This run uses the ASAP7 PDK with modified .lib files. The gates' delay, capacitance and power values were changed, so the results differ from those of the original ASAP7. The other PDK files (.lef, .gds, wire RC) are unchanged.

===== src/rtl/rv_pkg.sv =====
`default_nettype none
// ============================================================================
//  Module   : rv_pkg
//  Purpose  : Shared types and sizing constants for the register-file
//             write-side slice (data width, register count, source encoding).
//  Ports    : none (package)
//  Revision : 1.0  initial release
// ============================================================================
package rv_pkg;

    localparam int XLEN  = 32;
    localparam int NREG  = 32;
    localparam int CNT_W = 16;

    typedef logic [4:0] reg_idx_t;

    localparam reg_idx_t REG_X0 = 5'd0;

    // Identifies which execution unit owns a writeback slot.
    typedef enum logic {
        WB_ALU = 1'b0,
        WB_LSU = 1'b1
    } wb_src_e;

endpackage : rv_pkg
`default_nettype wire


===== src/rtl/wb_rr_arbiter.sv =====
`default_nettype none
// ============================================================================
//  Module   : wb_rr_arbiter
//  Purpose  : Two-requester round-robin arbiter for the single register-file
//             write port. The requester that did not win last time wins a tie.
//  Ports    : clk        rising-edge clock
//             reset      asynchronous, active-low
//             req_alu_i  ALU result pending
//             req_lsu_i  LSU result pending
//             gnt_alu_o  ALU granted this cycle (combinational)
//             gnt_lsu_o  LSU granted this cycle (combinational)
//  Revision : 1.0  initial release
// ============================================================================
module wb_rr_arbiter
    import rv_pkg::*;
(
    input  logic clk,
    input  logic reset,
    input  logic req_alu_i,
    input  logic req_lsu_i,
    output logic gnt_alu_o,
    output logic gnt_lsu_o
);

    wb_src_e rr_last_q;

    // Grants are masked while reset is asserted so an in-flight result is
    // not consumed by a cycle that the write register will discard.
    always_comb begin
        gnt_lsu_o = reset & req_lsu_i & (~req_alu_i | (rr_last_q == WB_ALU));
        gnt_alu_o = reset & req_alu_i & ~gnt_lsu_o;
    end

    always_ff @(posedge clk or negedge reset) begin
        if (!reset) begin
            rr_last_q <= WB_ALU;   // LSU wins the first tie after reset
        end else if (gnt_lsu_o) begin
            rr_last_q <= WB_LSU;
        end else if (gnt_alu_o) begin
            rr_last_q <= WB_ALU;
        end
    end

endmodule : wb_rr_arbiter
`default_nettype wire


===== src/rtl/regfile_wb_ctrl.sv =====
`default_nettype none
// ============================================================================
//  Module   : regfile_wb_ctrl
//  Purpose  : Write-side controller for the 32x32 register file. Arbitrates
//             ALU and LSU results onto one registered write port, keeps a
//             per-register busy scoreboard and stalls issue on RAW/WAW hazards.
//  Ports    : clk, reset (async, active-low)
//             alu_valid/alu_rd/alu_data -> alu_ready   ALU result handshake
//             lsu_valid/lsu_rd/lsu_data -> lsu_ready   load result handshake
//             issue_valid/rs1/rs2/rd/rd_we -> issue_stall  decode hazard check
//             RegWrite/Write_Reg_Num/WriteData          registered write port
//             wb_count                                  retired-write counter
//  Revision : 1.0  initial release
// ============================================================================
module regfile_wb_ctrl
    import rv_pkg::*;
#(
    parameter int XLEN  = rv_pkg::XLEN,
    parameter int NREG  = rv_pkg::NREG,
    parameter int CNT_W = rv_pkg::CNT_W
) (
    input  logic             clk,
    input  logic             reset,
    input  logic             alu_valid,
    input  logic [4:0]       alu_rd,
    input  logic [XLEN-1:0]  alu_data,
    output logic             alu_ready,
    input  logic             lsu_valid,
    input  logic [4:0]       lsu_rd,
    input  logic [XLEN-1:0]  lsu_data,
    output logic             lsu_ready,
    input  logic             issue_valid,
    input  logic [4:0]       issue_rs1,
    input  logic [4:0]       issue_rs2,
    input  logic [4:0]       issue_rd,
    input  logic             issue_rd_we,
    output logic             issue_stall,
    output logic             RegWrite,
    output logic [4:0]       Write_Reg_Num,
    output logic [XLEN-1:0]  WriteData,
    output logic [CNT_W-1:0] wb_count
);

    logic             gnt_alu;
    logic             gnt_lsu;
    logic             wr_en_d;
    reg_idx_t         wr_rd_d;
    logic [XLEN-1:0]  wr_data_d;
    logic             issue_fire;
    logic [NREG-1:0]  busy_d;
    logic [NREG-1:0]  busy_q;

    logic             regwrite_q;
    reg_idx_t         wr_rd_q;
    logic [XLEN-1:0]  wr_data_q;
    logic [CNT_W-1:0] wb_count_q;

    wb_rr_arbiter u_arb (
        .clk       (clk),
        .reset     (reset),
        .req_alu_i (alu_valid),
        .req_lsu_i (lsu_valid),
        .gnt_alu_o (gnt_alu),
        .gnt_lsu_o (gnt_lsu)
    );

    assign alu_ready = gnt_alu;
    assign lsu_ready = gnt_lsu;

    // Results to x0 are consumed but never reach the write port.
    always_comb begin
        wr_rd_d   = gnt_lsu ? lsu_rd   : alu_rd;
        wr_data_d = gnt_lsu ? lsu_data : alu_data;
        wr_en_d   = (gnt_alu | gnt_lsu) & (wr_rd_d != REG_X0);
    end

    // Stall looks only at registered busy bits: a result being written this
    // cycle still blocks its consumers until the following cycle.
    always_comb begin
        issue_stall = issue_valid & (busy_q[issue_rs1] | busy_q[issue_rs2] |
                                     (issue_rd_we & busy_q[issue_rd]));
        issue_fire  = issue_valid & ~issue_stall & issue_rd_we & (issue_rd != REG_X0);
    end

    // Set is applied after clear so a new producer issued on the writeback
    // edge of the old one keeps the register marked outstanding.
    always_comb begin
        busy_d = busy_q;
        if (regwrite_q) begin
            busy_d[wr_rd_q] = 1'b0;
        end
        if (issue_fire) begin
            busy_d[issue_rd] = 1'b1;
        end
    end

    always_ff @(posedge clk or negedge reset) begin
        if (!reset) begin
            regwrite_q <= 1'b0;
            wr_rd_q    <= REG_X0;
            wr_data_q  <= '0;
            wb_count_q <= '0;
            busy_q     <= '0;
        end else begin
            regwrite_q <= wr_en_d;
            busy_q     <= busy_d;
            if (wr_en_d) begin
                wr_rd_q    <= wr_rd_d;
                wr_data_q  <= wr_data_d;
                // Counted with the pulse so wb_count already includes it.
                wb_count_q <= wb_count_q + {{(CNT_W-1){1'b0}}, 1'b1};
            end
        end
    end

    assign RegWrite      = regwrite_q;
    assign Write_Reg_Num = wr_rd_q;
    assign WriteData     = wr_data_q;
    assign wb_count      = wb_count_q;

endmodule : regfile_wb_ctrl
`default_nettype wire


===== config.mk =====
export PLATFORM = asap7
export DESIGN_NAME = regfile_wb_ctrl
export DESIGN_NICKNAME = d
export VERILOG_FILES = /design/src/rtl/rv_pkg.sv /design/src/rtl/wb_rr_arbiter.sv /design/src/rtl/regfile_wb_ctrl.sv
export SDC_FILE = /design/constraint.sdc
export NUM_CORES = 1
export LEC_CHECK = 0
export BUFFER_PORTS_ARGS = -buffer_cell BUFx4_ASAP7_75t_R
export CELL_PAD_IN_SITES_DETAIL_PLACEMENT = 1
export CELL_PAD_IN_SITES_GLOBAL_PLACEMENT = 1
export CORE_MARGIN = 0.75
export CORE_UTILIZATION = 39
export CORNER = WC
export DETAILED_ROUTE_END_ITERATION = 10
export PLACE_DENSITY_LB_ADDON = 0.25
export SLEW_MARGIN = 40
export SYNTH_ARGS = -nofsm -noshare
export SYNTH_HDL_FRONTEND = slang
export SYNTH_HIERARCHICAL = 1
export SYNTH_MINIMUM_KEEP_SIZE = 0
export SYNTH_SLANG_ARGS = --single-unit
export WC_NLDM_LIB_FILES = /design/modified/asap7sc7p5t_AO_RVT_SS_nldm_211120.lib /design/modified/asap7sc7p5t_INVBUF_RVT_SS_nldm_220122.lib /design/modified/asap7sc7p5t_OA_RVT_SS_nldm_211120.lib /design/modified/asap7sc7p5t_SIMPLE_RVT_SS_nldm_211120.lib /design/modified/asap7sc7p5t_SEQ_RVT_SS_nldm_220123.lib

===== constraint.sdc =====
# times in ps, capacitances in fF
create_clock -name clk -period 935 [get_ports clk]
set_input_delay 93.5 -clock clk [delete_from_list [all_inputs] [get_ports clk]]
set_output_delay 93.5 -clock clk [all_outputs]
set_load 2 [all_outputs]

===== asap7_excerpts/config.mk =====
# Excerpt of asap7/config.mk
# A value set with ?= is a default, which the design's own settings replace.
export DONT_USE_CELLS          = *x1p*_ASAP7* *xp*_ASAP7*
export DONT_USE_CELLS          += SDF* ICG*
export IO_PLACER_H             ?= M4
export IO_PLACER_V             ?= M5
export MIN_ROUTING_LAYER       ?= M2
export MIN_CLK_ROUTING_LAYER   ?= M4
export MAX_ROUTING_LAYER       ?= M7

===== asap7_excerpts/tech.lef =====
# Excerpt of asap7/lef/asap7_tech_1x_201209.lef
LAYER M2
  TYPE ROUTING ;
  DIRECTION HORIZONTAL ;
  WIDTH 0.018 ;
  PITCH 0.045 0.036 ;
END M2
LAYER M3
  TYPE ROUTING ;
  DIRECTION VERTICAL ;
  PITCH 0.036 ;
  WIDTH 0.018 ;
END M3
LAYER M4
  TYPE ROUTING ;
  DIRECTION HORIZONTAL ;
  PITCH 0.048 ;
  WIDTH 0.024 ;
END M4
LAYER M5
  TYPE ROUTING ;
  DIRECTION VERTICAL ;
  PITCH 0.048 ;
  WIDTH 0.024 ;
END M5
LAYER M6
  TYPE ROUTING ;
  DIRECTION HORIZONTAL ;
  PITCH 0.064 ;
  WIDTH 0.032 ;
END M6
LAYER M7
  TYPE ROUTING ;
  DIRECTION VERTICAL ;
  PITCH 0.064 ;
  WIDTH 0.032 ;
  TYPE ROUTING ;
  DIRECTION VERTICAL ;
END M7
# Excerpt of asap7/lef/asap7sc7p5t_28_R_1x_220121a.lef
SITE asap7sc7p5t
  CLASS CORE ;
  SIZE 0.054 BY 0.270 ;
END asap7sc7p5t

===== asap7_excerpts/setRC.tcl =====
# Excerpt of asap7/setRC.tcl
# kohm/um and fF/um, for estimates until the routed wires are extracted.
set_layer_rc -layer M2 -resistance 4.62311E-02 -capacitance 1.84542E-01
set_layer_rc -layer M3 -resistance 3.63251E-02 -capacitance 1.53955E-01
set_layer_rc -layer M4 -resistance 2.03083E-02 -capacitance 1.89434E-01
set_layer_rc -layer M5 -resistance 1.93005E-02 -capacitance 1.71593E-01
set_layer_rc -layer M6 -resistance 1.18619E-02 -capacitance 1.76146E-01
set_layer_rc -layer M7 -resistance 1.25311E-02 -capacitance 1.47030E-01
set_wire_rc -signal -resistance 3.23151E-02 -capacitance 1.73323E-01
set_wire_rc -clock -resistance 5.13971E-02 -capacitance 1.44549E-01

===== asap7_excerpts/modified/cells.lib =====
/* modified .lib: these are not the original PDK's values */
/* Excerpt of the modified library that the flow read. Cells: for some kinds of gate, the type with
   the most instances after synthesis of the first run. Some cells of the worst setup path after
   synthesis of the first run are included. Delay tables are given for some arcs of that path, cut
   to the rows and columns near its slews and loads. Where several tables fit an arc's edges, the
   slowest sets its delay; tables that set no delay on this path are left out. The other tables are
   samples, cut to their first index points. All files have the units and conditions of the first.
   Everything else is left out. */
/* /design/modified/asap7sc7p5t_AO_RVT_SS_nldm_211120.lib (modified) */
library (asap7sc7p5t_AO_RVT_SS_nldm_211120) {
  delay_model : table_lookup;
  capacitive_load_unit (1,ff);
  leakage_power_unit : "1pW";
  time_unit : "1ps";
  voltage_unit : "1V";
  input_threshold_pct_fall : 50;
  input_threshold_pct_rise : 50;
  nom_voltage : 0.63;
  output_threshold_pct_fall : 50;
  output_threshold_pct_rise : 50;
  slew_lower_threshold_pct_fall : 10;
  slew_lower_threshold_pct_rise : 10;
  slew_upper_threshold_pct_fall : 90;
  slew_upper_threshold_pct_rise : 90;
  lu_table_template (delay_template_7x7_x1) {
    variable_1 : input_net_transition;
    variable_2 : total_output_net_capacitance;
  }
  power_lut_template (power_template_7x7_x1) {
    variable_1 : input_transition_time;
    variable_2 : total_output_net_capacitance;
  }
  cell (AOI21x1_ASAP7_75t_R) {
    area : 0.11664;
    leakage_power () {
      value : 940.56;
    }
    pin (Y) {
      direction : output;
      function : "(!A1 * !B) + (!A2 * !B)";
      timing () {
        related_pin : "A1";
        timing_sense : negative_unate;
        timing_type : combinational;
        cell_rise (delay_template_7x7_x1) {
          index_1 ("5, 10, 20");
          index_2 ("0.36, 0.72");
          values ( \
            "13.3694, 16.098", \
            "14.6891, 17.4375", \
            "17.1866, 20.0692" \
          );
        }
      }
      internal_power () {
        related_pin : "B";
        when : "(!A1 * !A2)";
        rise_power (power_template_7x7_x1) {
          index_1 ("5, 10, 20");
          index_2 ("0.36, 0.72, 1.44");
          values ( \
            "0.242789, 0.245762, 0.248654", \
            "0.238605, 0.240181, 0.244274", \
            "0.233776, 0.235328, 0.237136" \
          );
        }
      }
    }
    pin (A1) {
      direction : input;
      capacitance : 1.43094;
    }
    pin (A2) {
      direction : input;
      capacitance : 1.23064;
    }
    pin (B) {
      direction : input;
      capacitance : 1.48223;
    }
  }
}
/* /design/modified/asap7sc7p5t_INVBUF_RVT_SS_nldm_220122.lib (modified) */
library (asap7sc7p5t_INVBUF_RVT_SS_nldm_211120) {
  lu_table_template (delay_template_7x7_x1) {
    variable_1 : input_net_transition;
    variable_2 : total_output_net_capacitance;
  }
  cell (BUFx2_ASAP7_75t_R) {
    area : 0.0729;
    leakage_power () {
      value : 1225.84;
    }
    pin (Y) {
      direction : output;
      function : "A";
      timing () {
        related_pin : "A";
        timing_sense : positive_unate;
        timing_type : combinational;
        cell_rise (delay_template_7x7_x1) {
          index_1 ("5, 10, 20");
          index_2 ("1.44, 2.88, 5.76");
          values ( \
            "44.4209, 54.0627, 71.645", \
            "47.8736, 57.5586, 74.96", \
            "54.4125, 64.0101, 81.6086" \
          );
        }
      }
    }
    pin (A) {
      direction : input;
      capacitance : 0.59767;
    }
  }
  cell (INVx1_ASAP7_75t_R) {
    area : 0.04374;
    leakage_power () {
      value : 438.438;
    }
    pin (Y) {
      direction : output;
      function : "!A";
      timing () {
        related_pin : "A";
        timing_sense : negative_unate;
        timing_type : combinational;
        cell_rise (delay_template_7x7_x1) {
          index_1 ("20, 40, 80");
          index_2 ("0.72, 1.44");
          values ( \
            "21.7503, 28.6412", \
            "28.8398, 38.3615", \
            "38.2238, 51.4821" \
          );
        }
      }
    }
    pin (A) {
      direction : input;
      capacitance : 0.659793;
    }
  }
}
/* /design/modified/asap7sc7p5t_OA_RVT_SS_nldm_211120.lib (modified) */
library (asap7sc7p5t_OA_RVT_SS_nldm_211120) {
  lu_table_template (delay_template_7x7_x1) {
    variable_1 : input_net_transition;
    variable_2 : total_output_net_capacitance;
  }
  cell (OA211x2_ASAP7_75t_R) {
    area : 0.11664;
    leakage_power () {
      value : 1189.7;
    }
    pin (Y) {
      direction : output;
      function : "(A1 * B * C) + (A2 * B * C)";
      timing () {
        related_pin : "A1";
        timing_sense : positive_unate;
        timing_type : combinational;
        cell_fall (delay_template_7x7_x1) {
          index_1 ("20, 40, 80, 160");
          index_2 ("2.88, 5.76");
          values ( \
            "81.6532, 95.1462", \
            "88.1839, 101.768", \
            "100.978, 114.633", \
            "120.788, 135.15" \
          );
        }
      }
    }
    pin (A1) {
      direction : input;
      capacitance : 0.488719;
    }
    pin (A2) {
      direction : input;
      capacitance : 0.519915;
    }
    pin (B) {
      direction : input;
      capacitance : 0.394137;
    }
    pin (C) {
      direction : input;
      capacitance : 0.405168;
    }
  }
}
/* /design/modified/asap7sc7p5t_SIMPLE_RVT_SS_nldm_211120.lib (modified) */
library (asap7sc7p5t_SIMPLE_RVT_SS_nldm_211120) {
  lu_table_template (delay_template_7x7_x1) {
    variable_1 : input_net_transition;
    variable_2 : total_output_net_capacitance;
  }
  power_lut_template (power_template_7x7_x1) {
    variable_1 : input_transition_time;
    variable_2 : total_output_net_capacitance;
  }
  cell (AND2x2_ASAP7_75t_R) {
    area : 0.08748;
    leakage_power () {
      value : 1851.94;
    }
    pin (Y) {
      direction : output;
      function : "(A * B)";
      timing () {
        related_pin : "A";
        timing_sense : positive_unate;
        timing_type : combinational;
        cell_rise (delay_template_7x7_x1) {
          index_1 ("5, 10, 20");
          index_2 ("1.44, 2.88");
          values ( \
            "57.7965, 69.3853", \
            "60.709, 72.2921", \
            "66.0595, 77.6065" \
          );
        }
      }
    }
    pin (A) {
      direction : input;
      capacitance : 0.51462;
    }
    pin (B) {
      direction : input;
      capacitance : 0.563946;
    }
  }
  cell (NAND2x1_ASAP7_75t_R) {
    area : 0.08748;
    leakage_power () {
      value : 611.94;
    }
    pin (Y) {
      direction : output;
      function : "(!A) + (!B)";
      timing () {
        related_pin : "A";
        timing_sense : negative_unate;
        timing_type : combinational;
        cell_fall (delay_template_7x7_x1) {
          index_1 ("20, 40, 80");
          index_2 ("2.88, 5.76");
          values ( \
            "42.8864, 65.0258", \
            "51.9913, 74.55", \
            "65.9419, 92.0628" \
          );
        }
      }
      internal_power () {
        related_pin : "B";
        rise_power (power_template_7x7_x1) {
          index_1 ("5, 10");
          index_2 ("0.72, 1.44, 2.88");
          values ( \
            "0.210574, 0.217161, 0.221952", \
            "0.201926, 0.210173, 0.215885" \
          );
        }
      }
    }
    pin (A) {
      direction : input;
      capacitance : 1.27636;
    }
    pin (B) {
      direction : input;
      capacitance : 1.27573;
    }
  }
  cell (NOR2x1_ASAP7_75t_R) {
    area : 0.08748;
    leakage_power () {
      value : 757.417;
    }
    pin (Y) {
      direction : output;
      function : "(!A * !B)";
      timing () {
        related_pin : "B";
        timing_sense : negative_unate;
        timing_type : combinational;
        cell_rise (delay_template_7x7_x1) {
          index_1 ("20, 40, 80");
          index_2 ("0.72, 1.44");
          values ( \
            "31.8716, 41.0069", \
            "39.5519, 51.8435", \
            "49.0535, 65.2197" \
          );
        }
      }
    }
    pin (A) {
      direction : input;
      capacitance : 1.3727;
    }
    pin (B) {
      direction : input;
      capacitance : 1.39525;
    }
  }
  cell (OR3x1_ASAP7_75t_R) {
    area : 0.08748;
    leakage_power () {
      value : 721.044;
    }
    pin (Y) {
      direction : output;
      function : "(A) + (B) + (C)";
    }
    pin (A) {
      direction : input;
      capacitance : 0.741392;
    }
    pin (B) {
      direction : input;
      capacitance : 0.689719;
    }
    pin (C) {
      direction : input;
      capacitance : 0.690422;
    }
  }
  cell (OR5x1_ASAP7_75t_R) {
    area : 0.11664;
    pin (Y) {
      direction : output;
      function : "(A) + (B) + (C) + (D) + (E)";
      timing () {
        related_pin : "D";
        timing_sense : positive_unate;
        timing_type : combinational;
        cell_fall (delay_template_7x7_x1) {
          index_1 ("80, 160, 320");
          index_2 ("1.44, 2.88, 5.76, 11.52");
          values ( \
            "126.797, 142.738, 168.558, 212.84", \
            "137.917, 154.669, 181.155, 226.16", \
            "152.956, 170.36, 197.994, 243.855" \
          );
        }
      }
    }
    pin (A) {
      direction : input;
      capacitance : 0.652128;
    }
    pin (B) {
      direction : input;
      capacitance : 0.586898;
    }
    pin (C) {
      direction : input;
      capacitance : 0.584812;
    }
    pin (D) {
      direction : input;
      capacitance : 0.58654;
    }
    pin (E) {
      direction : input;
      capacitance : 0.636755;
    }
  }
  cell (TIEHIx1_ASAP7_75t_R) {
    area : 0.04374;
    leakage_power () {
      value : 0.891531;
    }
    pin (H) {
      direction : output;
      function : "1";
    }
  }
  cell (XNOR2x2_ASAP7_75t_R) {
    area : 0.16038;
    leakage_power () {
      value : 2230.37;
    }
    pin (Y) {
      direction : output;
      function : "(A * B) + (!A * !B)";
      timing () {
        related_pin : "B";
        timing_sense : positive_unate;
        timing_type : combinational;
        when : "A";
        cell_rise (delay_template_7x7_x1) {
          index_1 ("40, 80");
          index_2 ("1.44, 2.88");
          values ( \
            "51.3223, 58.2238", \
            "64.2094, 71.268" \
          );
        }
      }
    }
    pin (A) {
      direction : input;
      capacitance : 1.09165;
    }
    pin (B) {
      direction : input;
      capacitance : 1.03914;
    }
  }
}
/* /design/modified/asap7sc7p5t_SEQ_RVT_SS_nldm_220123.lib (modified) */
library (asap7sc7p5t_SEQ_RVT_SS_nldm_220123) {
  lu_table_template (delay_template_7x7) {
    variable_1 : input_net_transition;
    variable_2 : total_output_net_capacitance;
  }
  power_lut_template (passive_power_template_7x1) {
    variable_1 : input_transition_time;
  }
  cell (DFFASRHQNx1_ASAP7_75t_R) {
    area : 0.37908;
    leakage_power () {
      value : 2963.25;
    }
    pin (QN) {
      direction : output;
      function : "IQN";
      timing () {
        related_pin : "CLK";
        timing_sense : non_unate;
        timing_type : rising_edge;
        cell_fall (delay_template_7x7) {
          index_1 ("5, 10");
          index_2 ("2.88, 5.76");
          values ( \
            "120.517, 144.355", \
            "122.67, 146.492" \
          );
        }
      }
    }
    pin (CLK) {
      direction : input;
      capacitance : 0.503419;
      internal_power () {
        when : "(!D * !RESETN * !SETN * !QN)";
        rise_power (passive_power_template_7x1) {
          index_1 ("5, 10");
          values ( \
            "0.203777, 0.202268" \
          );
        }
      }
    }
    pin (D) {
      direction : input;
      capacitance : 0.612261;
    }
    pin (RESETN) {
      direction : input;
      capacitance : 0.816669;
    }
    pin (SETN) {
      direction : input;
      capacitance : 1.19064;
    }
    ff (IQN,IQNN) {
      clear : "!SETN";
      clocked_on : "CLK";
      next_state : "!D";
      preset : "!RESETN";
    }
  }
}

The following results are with the modified .lib, not the original.
The excerpt's cells in the synthesized netlist of the first run
{ "synth_cell_usage": {"columns": ["cell", "count", "total_area_um2"], "rows": [
  ["INVx1", 125, 5.468],
  ["DFFASRHQNx1", 87, 32.980],
  ["NAND2x1", 82, 7.173],
  ["AOI21x1", 62, 7.232],
  ["OA211x2", 60, 6.998],
  ["AND2x2", 46, 4.024],
  ["BUFx2", 26, 1.895],
  ["OR3x1", 17, 1.487],
  ["XNOR2x2", 12, 1.925],
  ["NOR2x1", 7, 0.612],
  ["OR5x1", 4, 0.467],
  ["TIEHIx1", 2, 0.087],
  ["types not in the excerpt (17)", 133, 13.209],
  ["all cells", 663, 83.558]
]} }

Cell delays on the worst setup path before layout of the first run
OpenSTA, ideal clock, no wires.
{ "synth_launch": {"path_type": "register -> register", "launch_clock_arrival_ps": 0.0} }
{ "synth_path_arcs": {"columns": ["cell", "pins", "edges", "input_slew_ps", "fanout", "output_load_fF", "cell_delay_ps"], "rows": [
  ["DFFASRHQNx1", "CLK to QN", "rise to fall", 0.0, 4, 3.13, 120.5],
  ["OA211x2", "A1 to Y", "fall to fall", 72.5, 4, 4.00, 103.9],
  ["INVx1", "A to Y", "fall to rise", 52.2, 2, 1.34, 40.9],
  ["OR3x1", "A to Y", "rise to rise", 48.2, 1, 1.28, 50.3],
  ["NAND2x1", "A to Y", "rise to fall", 34.1, 6, 4.32, 60.5],
  ["OR5x1", "D to Y", "fall to fall", 81.3, 4, 3.28, 146.5],
  ["OR4x1", "D to Y", "fall to fall", 76.0, 4, 3.21, 123.3],
  ["OR5x1", "E to Y", "fall to fall", 68.8, 2, 2.33, 135.1],
  ["NOR2x1", "B to Y", "fall to rise", 62.6, 1, 1.04, 51.4],
  ["XNOR2x2", "B to Y", "rise to rise", 67.3, 1, 0.61, 56.1]
]} }
{ "synth_path_end": {"arrival_time_ps": 888.4, "required_time_ps": 893.8, "slack_ps": 5.4} }

The following results are with the modified .lib, not the original.
==> results.py, run 1 <==
metrics = {
    "status": {
        "status": "complete, but fails checks",
        "violations": "setup timing",
    },
    "floorplanning": {
        "fp-row-count": 53,
        "io_pins": 152,
        "initial_core_util": 0.400,
        "die_area_um2": 260,
        "die_y_um": 16.1,
        "core_um2": 209,
        "die_x_um": 16.1,
    },
    "clocking": {
        "cts_sinks": 87,
        "clock_latency_ps": 202,
        "cts_htree_levels": 3,
        "cts_tree": "done",
        "clockBufferDepth": 2,
        "clk_pin_slew_ps": 90,
        "cts-buffers-inserted": 9,
        "cts_root_buf": "BUFx4",
    },
    "critical_path": {
        "arrival_ps": 991,
        "crit_slowest_cell": "DFFASRHQNx1",
        "end_kind": "output pin",
        "critPathRequiredTime_ps": 842,
        "worstPathCellList": "BUFx2, NAND2x1, AND4x1, AO21x1, OR5x1, OAI21x1, AND3x4, NOR2x2, BUFx6f",
        "critical_path_class": "reg -> out",
        "critPathMaxStageDelay_ps": 153,
        "path_max_fanout": 3,
        "crit_path_start_kind": "register",
    },
    "global_routing": {
        "use_m3": 0.240,
        "top_usage_layer": "M3",
        "gr-total-overflow": 0,
        "grt_pass1_vias": 7285,
        "use_m4": 0.0465,
        "grt_pass1_wl_mm": 3.70,
        "grt_max_degree": 35,
        "grtUsageTotal": 0.111,
        "use_m2": 0.224,
    },
    "finish": {
        "stdcell_count": 1147,
        "final_common_cell": "BUFx4",
        "drive_gt1_frac": 0.437,
        "insertedDiodeCount": 0,
        "fin_nets": 1131,
        "layout_common_cells": "157 x BUFx4, 127 x BUFx2, 123 x INVx1",
        "areaGrowthSynthToFinish_pct": 42.9,
    },
    "power_and_ir_drop": {
        "total_power_uw": 331,
        "power_density_mw_per_mm2": 2770,
        "clkPwrFrac": 0.185,
        "p_sw_uw": 129,
        "combPwrFrac": 0.471,
        "seq_power_share": 0.345,
        "p_leak_nw": 857,
        "vdd.ir_drop.worst_mv": 1.05,
        "p_int_uw": 201,
        "p_sw_frac": 0.391,
    },
    "detailed_routing": {
        "firstDrtPassIters": 4,
        "drt_iter0_drc": 160,
        "wire_per_inst_um": 2.21,
        "drtAntennaViolNets": 0,
        "drt_wl_total_mm": 2.54,
        "via_count": 7499,
        "vias_per_cell": 6.54,
        "drc": 0,
    },
    "yosys": {
        "synth-simple-area-share": 0.222,
        "syn_area_um2": 83.6,
        "synth_comb_area_leader": "compound AO/OA/AOI/OAI gates",
        "synthXorXnorAreaFrac": 0.0230,
        "synth_fa_ha_area_frac": 0,
        "ys_ff_latch": 87,
        "seq_area_frac_synth": 0.395,
        "syn_inst": 663,
        "yosysUniqueCellTypes": 29,
        "synth-warning-count": 33,
        "synth-compound-area-share": 0.257,
        "avgSynthCellArea_um2": 0.126,
    },
    "placement": {
        "port_buffers": 151,
        "finalWeightedCongestion": 0.546,
        "hpwl_mm": 1.91,
        "place_ws_ps": -44.1,
        "placed_cells": 1050,
    },
    "sta": {
        "worstMarginPinSlew_ps": 176,
        "setup_viol": 1,
        "fin_hold_ws_ps": 9.57,
        "timing.final.ws_setup_ps": -150,
        "skew_ps": 19.0,
        "maxSlewHeadroom": 0.450,
        "rsz0062_at_grt": "yes",
        "clock.fmax_mhz": 922,
        "final.period_utilization": 1.16,
        "drv_slew": 0,
        "layout_min_cycle_time_ps": 1085,
        "finalHoldViolCount": 0,
    },
    "flow_run": {
        "cap_violations": 0,
    },
    "min_path": {
        "min_path_type": "in -> reg",
    },
}
## area by class of cell
cell class	instances	area [um2]
Fill cell	1618	89.2
Clock buffer	11	1.30
Clock inverter	5	0.671
Tap cell	106	3.09
Sequential cell	87	33.0
Timing Repair Buffer	311	30.0
Tie cell	87	3.81
Multi-Input combinational cell	414	42.0
Inverter	126	5.58
## state kept, by name, indices dropped and copies added, names as in the netlist
| signal | cells |
|---|---|
| WriteData | 32 |
| busy_q | 32 |
| wb_count | 16 |
| Write_Reg_Num | 5 |
| RegWrite | 1 |
| u_arb/rr_last_q | 1 |
## metal layers
metal | share of wire | vias to the layer above | wire (um)
M1 | - | 2861 | -
M3 | 0.53 | 439 | 1340
M7 | 0 | - | 0
M5 | 0.030 | 0 | 75
M6 | 0 | 0 | 0
M2 | 0.34 | 4115 | 864
M4 | 0.10 | 84 | 256
## worst max-delay path: cells and delay by family, from the launching register on
| family | cells | cell delay [ps] |
|---|---|---|
| buffers and inverters | 2 | 175 |
| AOI/OAI and AO/OA | 2 | 89 |
| DFF | 1 | 153 |
| and+or+nand+nor | 5 | 373 |
## path summary, 6_finish.rpt
check | slack, ps | start | end | cells past startpoint
worst max-delay path | -150 | busy_q[19] | issue_stall | 9
max in group asynchronous | 359 | reset | busy_q[11] | 9
worst min-delay path | 10 | alu_data[18] | WriteData[18] | 4
worst max register to register | 3 | busy_q[19] | busy_q[20] | 10
worst min register to register | 101 | WriteData[29] | WriteData[29] | 1
min in group asynchronous | 40 | reset | WriteData[20] | 4
## stage by stage
| stage | setup TNS, ps | util | instance area (um2) |
|---|---|---|---|
| 2_1_floorplan | 0 | - | 87.3 |
| 4_1_cts | -177 | 0.554 | 116 |
| 3_5_place_dp | -469 | 0.530 | 111 |
| 6_report | -150 | 0.572 | 119 |
| 5_1_grt | -276 | 0.572 | 119 |
| 3_3_place_gp | -1032 | 0.512 | 107 |
## synth_stat cells
cell type,count,area (um2)
TIEHIx1,2,0.0875
AO22x1,8,1.05
AO32x1,7,0.816
INVx2,1,0.0583
NOR2x1,7,0.612
OR3x1,17,1.49
BUFx12f,1,0.262
AOI21x1,62,7.23
OR5x1,4,0.467
OR4x1,6,0.612
INVx1,125,5.47
BUFx4f,1,0.117
AND2x2,46,4.02
AO21x1,53,4.64
NAND2x2,1,0.146
BUFx6f,4,0.583
XNOR2x2,12,1.92
AND4x1,11,1.12
OR2x2,3,0.262
NAND2x1,82,7.17
OAI21x1,4,0.467
DFFASRHQNx1,87,33.0
OA211x2,60,7.00
BUFx3,2,0.175
OA21x2,1,0.102
AO221x1,1,0.146
AND3x4,1,0.204
AND3x1,28,2.45
BUFx2,26,1.90
## power by group through the flow
stage	logic [mW]	clock network, mW	registers [mW]
after floorplan	0.0851	0	0.114
after global placement	0.136	0	0.116
after detailed placement	0.144	0	0.117
after CTS	0.149	0.0617	0.114
after global routing	0.162	0.0651	0.115
final	0.156	0.0612	0.114
## what timing repair did
item,CTS,global route
setup endpoints to repair,1,30
setup buffers,5,5
hold buffers,35,22
pin swaps,2,3
gates resized for setup,5,4
hold endpoints to repair,50,21
## logic make-up after synthesis
kind of cell	Yosys count
other	2
AOI/OAI and AO/OA	196
and+or+nand+nor	206
DFF	87
buffers and inverters	160
xor gates and xnor gates	12
No activity file was read; power rests on OpenSTA's default activity.
==> run 2: changes to the inputs <==
Settings changed: CORE_ASPECT_RATIO set to 1.2.
The following results are with the modified .lib, not the original.
==> run 2 against run 1 <==
  * The run still ends with setup timing unresolved
  * Non-clock buffer count fell by 12
  * Die area about the same
  * Critical path depth is the same
  * Setup slack better by 13 ps
  * Cell area fell by 1.3%
  * Clock skew decreased by 2.2 ps
  * Sequential power is essentially flat
  * Largest power group unchanged
  * Highest routed layer is now M6
==> results.py, run 2 (synthesis gave the netlist of run 1 again) <==
metrics = {
    "floorplanning": {
        "fp-row-count": 59,
        "io_pins": 152,
        "die_x_um": 14.9,
        "die_area_um2": 261,
        "die_y_um": 17.5,
        "initial_core_util": 0.393,
        "core_um2": 212,
    },
    "finish": {
        "stdcell_count": 1146,
        "fin_nets": 1119,
        "final_common_cell": "BUFx4",
        "layout_common_cells": "157 x BUFx4, 123 x INVx1, 120 x BUFx2",
        "insertedDiodeCount": 0,
        "final_area_um2": 118,
        "areaGrowthSynthToFinish_pct": 41.0,
        "drive_gt1_frac": 0.430,
    },
    "detailed_routing": {
        "wl_m4_um": 236,
        "drt_iter0_drc": 212,
        "vias_per_cell": 6.46,
        "via_count": 7404,
        "m2Wirelength_um": 798,
        "wl_m3_mm": 1.27,
        "wire_per_inst_um": 2.06,
        "drtAntennaViolNets": 0,
        "firstDrtPassIters": 4,
        "drt_wl_total_mm": 2.37,
        "drc": 0,
    },
    "power_and_ir_drop": {
        "seq_power_share": 0.350,
        "power_density_mw_per_mm2": 2730,
        "clkPwrFrac": 0.173,
        "total_power_uw": 322,
        "p_int_uw": 196,
        "p_sw_frac": 0.390,
        "combPwrFrac": 0.477,
        "p_leak_nw": 834,
        "vdd.ir_drop.worst_mv": 0.874,
        "p_sw_uw": 125,
    },
    "placement": {
        "port_buffers": 151,
        "placed_area_um2": 110,
        "hpwl_mm": 1.84,
        "placed_cells": 1068,
        "finalWeightedCongestion": 0.568,
    },
    "sta": {
        "rsz0062_at_grt": "yes",
        "layout_min_cycle_time_ps": 1072,
        "setup_viol": 1,
        "final.period_utilization": 1.15,
        "maxSlewHeadroom": 0.423,
        "clock.fmax_mhz": 933,
        "fin_hold_ws_ps": 11.0,
        "worstMarginPinSlew_ps": 185,
        "timing.final.ws_setup_ps": -137,
        "finalHoldViolCount": 0,
        "drv_slew": 0,
        "skew_ps": 16.8,
        "final.setup.tns_ps": -137,
    },
    "critical_path": {
        "crit_path_start_kind": "register",
        "critical_path_class": "reg -> out",
        "r2r_setup_slack_ps": 2,
        "critPathRequiredTime_ps": 842,
        "crit_family": "simple AND/OR/NAND/NOR gates",
        "critPathMaxStageDelay_ps": 150,
        "cp_num_buf_inv": 1,
        "arrival_ps": 978,
        "end_kind": "output pin",
        "path_max_fanout": 3,
        "crit_slowest_cell": "DFFASRHQNx1",
        "worstPathCellList": "NAND2x1, OA211x2, OR3x1, AND3x1, OR3x1, NAND2x1, AND3x4, NOR2x2, BUFx6f",
    },
    "clocking": {
        "cts_tree": "done",
        "cts-buffers-inserted": 9,
        "clockBufferDepth": 2,
        "cts_root_buf": "BUFx4",
        "clk_pin_slew_ps": 83,
        "clock_latency_ps": 198,
        "cts_htree_levels": 3,
        "cts_sinks": 87,
    },
    "min_path": {
        "min_path_type": "in -> reg",
    },
    "status": {
        "status": "complete, but fails checks",
        "violations": "setup timing",
    },
    "global_routing": {
        "gr-total-overflow": 0,
        "grt_pass1_wl_mm": 3.58,
        "grt_pass1_vias": 7194,
        "grt_max_degree": 49,
        "grtUsageTotal": 0.107,
    },
    "flow_run": {
        "cap_violations": 0,
    },
}
==> run 2: routing by layer <==
metal  global-route usage  up-vias  share of wire
M5                 0.0245        2          0.027
M3                  0.237      420           0.54
M2                  0.217     4068           0.34
M1                      -     2836              -
M7                      0        -              0
M4                 0.0409       78           0.10
M6                      0        0        0.00042
==> run 2: worst paths after layout <==
path / startpoint / to / cells after the start
worst max-delay path: busy_q[18] / issue_stall / 9
worst min-delay path: lsu_data[7] / WriteData[7] / 4
worst max register to register: busy_q[18] / busy_q[31] / 10
worst min register to register: WriteData[1] / WriteData[1] / 1
max in group asynchronous: reset / busy_q[9] / 6
min in group asynchronous: reset / u_arb/rr_last_q / 4
==> run 2: stage by stage <==
stage	setup WS [ps]	util
CTS	-144	0.535
finish	-137	0.555
global placement	-57.0	0.507
global route	-164	0.555
detailed placement	-26.6	0.519
floorplan	5.41	-
==> run 2: tightest hold or removal path: cells and delay by family <==
family          cells  cell delay (ps)
compound gates      2               73
buf+inv             2               81
==> run 2: layout make-up <==
type | instances | area, um2
sequential | 87 | 33.0
tie | 87 | 3.81
timing repair buffer | 299 | 28.3
tap | 118 | 3.44
fill | 1633 | 94.6
inverter | 126 | 5.60
multi-input combinational | 414 | 42.0
clock inverter | 4 | 0.554
clock buffer | 11 | 1.20
==> run 2: power groups by stage <==
stage	clock network (mW)	logic (mW)	registers (mW)
3_5_place_dp	0	0.143	0.116
5_1_grt	0.0591	0.160	0.114
4_1_cts	0.0563	0.147	0.113
6_report	0.0558	0.153	0.113
2_1_floorplan	0	0.0851	0.114
3_3_place_gp	0	0.136	0.115
==> run 2: timing repair <==
action,CTS,global route
resized for setup,1,4
setup endpoints to repair,1,1
hold buffers,13,23
setup buffers,8,7
pin swaps,5,7
endpoints found under the hold margin,33,23
==> run 3: changes to the inputs <==
Settings changed: CORE_UTILIZATION 39 to 43, PLACE_DENSITY set to 0.94, PLACE_DENSITY_LB_ADDON 0.25 to unset.
Clock period 935 ps to 1090 ps, I/O delays scaled along.
The following results are with the modified .lib, not the original.
==> run 3 against run 2 <==
  * The run now ends clean
  * Final cell count decreased by 5.3%
  * Hold slack better by 1.9 ps
  * Die area decreased by 8.4%
==> results.py, run 3 (synthesis gave the netlist of run 1 again) <==
metrics = {
    "status": {
        "status": "completed",
    },
    "detailed_routing": {
        "wire_per_inst_um": 2.26,
        "drc": 0,
        "drt_iter0_drc": 176,
        "firstDrtPassIters": 4,
        "drt_wl_total_mm": 2.45,
        "via_count": 7316,
        "vias_per_cell": 6.74,
        "drtAntennaViolNets": 0,
    },
    "sta": {
        "clock.fmax_mhz": 929,
        "worstMarginPinSlew_ps": 196,
        "finalHoldViolCount": 0,
        "timing.final.ws_setup_ps": 14.0,
        "drv_slew": 0,
        "maxSlewHeadroom": 0.389,
        "setup_viol": 0,
        "skew_ps": 17.3,
        "final.period_utilization": 0.987,
        "layout_min_cycle_time_ps": 1076,
        "rsz0062_at_grt": "yes",
        "fin_hold_ws_ps": 12.9,
    },
    "critical_path": {
        "worstPathCellList": "NAND2x1, OA211x2, OR3x1, AND3x1, OR3x1, NAND2x1, AND3x4, NOR2x1, BUFx4f",
        "critPathRequiredTime_ps": 981,
        "r2r_setup_slack_ps": 139,
        "crit_family": "simple AND/OR/NAND/NOR gates",
        "path_max_fanout": 4,
        "crit_path_start_kind": "register",
        "crit_slowest_cell": "DFFASRHQNx1",
        "critPathMaxStageDelay_ps": 161,
        "critical_path_class": "reg -> out",
        "arrival_ps": 967,
        "end_kind": "output pin",
        "cp_num_buf_inv": 1,
    },
    "floorplanning": {
        "core_um2": 192,
        "die_area_um2": 239,
        "die_y_um": 16.8,
        "io_pins": 152,
        "fp-row-count": 56,
        "initial_core_util": 0.435,
        "die_x_um": 14.2,
    },
    "power_and_ir_drop": {
        "p_leak_nw": 797,
        "combPwrFrac": 0.465,
        "p_int_uw": 166,
        "p_sw_uw": 109,
        "p_sw_frac": 0.395,
        "seq_power_share": 0.358,
        "vdd.ir_drop.worst_mv": 0.730,
        "clkPwrFrac": 0.176,
        "power_density_mw_per_mm2": 2430,
    },
    "global_routing": {
        "grt_max_degree": 74,
        "grt_pass1_wl_mm": 3.65,
        "grtUsageTotal": 0.122,
        "grt_pass1_vias": 7109,
        "gr-total-overflow": 0,
    },
    "flow_run": {
        "cap_violations": 0,
    },
    "finish": {
        "areaGrowthSynthToFinish_pct": 35.7,
        "drive_gt1_frac": 0.398,
        "layout_common_cells": "157 x BUFx4, 122 x INVx1, 87 x DFFASRHQNx1, 87 x TIEHIx1, 82 x NAND2x1",
        "fin_nets": 1063,
        "final_common_cell": "BUFx4",
        "insertedDiodeCount": 0,
    },
    "min_path": {
        "min_path_type": "in -> reg",
    },
    "clocking": {
        "clk_pin_slew_ps": 77,
        "cts_tree": "done",
        "clock_latency_ps": 199,
        "cts_root_buf": "BUFx4",
        "cts_htree_levels": 3,
        "cts_sinks": 87,
        "clockBufferDepth": 2,
        "cts-buffers-inserted": 9,
    },
    "placement": {
        "port_buffers": 151,
        "place_ws_ps": 79.2,
        "hpwl_mm": 1.85,
        "finalWeightedCongestion": 0.563,
    },
}
-- run 3: cell types whose count changed in the layout (fill, tap and decap cells not counted), sizes merged --
cell,change
INV,+1
CKINVDC,-1
BUF,-55
-- run 3: per-layer routing --
metal	track usage	up-vias	wire, um
M7	0	-	0
M6	0	0	0
M5	0.0275	0	50
M4	0.0638	57	317
M3	0.261	508	1300
M2	0.243	4026	781
M1	-	2725	-
-- run 3: path summary, 6_finish.rpt --
path | cells after the start | endpoint | start
max | 9 | issue_stall | busy_q[14]
min | 3 | u_arb/rr_last_q | alu_valid
max reg2reg | 9 | wb_count[15] | u_arb/rr_last_q
min reg2reg | 1 | WriteData[24] | WriteData[24]
max in group asynchronous | 4 | Write_Reg_Num[4] | reset
min in group asynchronous | 3 | busy_q[28] | reset
-- run 3: worst reg2reg max path, stage delays in order (launching register included) --
cell and delay [ps]:
DFFASRHQNx1 151, OA211x2 112, INVx4 31, OR3x1 49, NAND2x1 54, OR5x1 148, OR4x1 131, OR5x1 140
NOR2x1 54, XNOR2x2 58
-- run 3: cell type report --
cell class	count	area (um2)
well taps	112	3.27
clock buffers	12	1.24
repair buffers	243	24.2
tie cells	87	3.81
flip-flops and latches	87	33.0
inverters	126	5.60
fillers	1469	78.5
multi-input cells	414	41.9
clock inverters	4	0.365
-- run 3: power by group through the flow --
stage	registers, mW	logic (mW)	clock network [mW]
after floorplan	0.0982	0.0731	0
after global placement	0.101	0.112	0
after detailed placement	0.102	0.118	0
after CTS	0.0988	0.123	0.0487
after global routing	0.0999	0.133	0.0513
final	0.0987	0.128	0.0486
-- run 3: what timing repair did --
action,CTS,global route
gates resized for setup,1,0
setup buffers,18,9
pin swaps,2,7
hold buffers,3,0
setup endpoints to repair,1,1
endpoints found under the hold margin,2,0
cloned,0,0
-- run 3: stage by stage --
step           power, mW  setup TNS [ps]  cells  area, um2  utilization
2_1_floorplan      0.171               0    748       87.3            -
3_3_place_gp       0.213               0    993        105        0.546
3_5_place_dp       0.220               0   1022        107        0.559
4_1_cts            0.270               0   1059        110        0.575
5_1_grt            0.284           -8.19   1085        113        0.591
6_report           0.275               0   1085        113        0.591
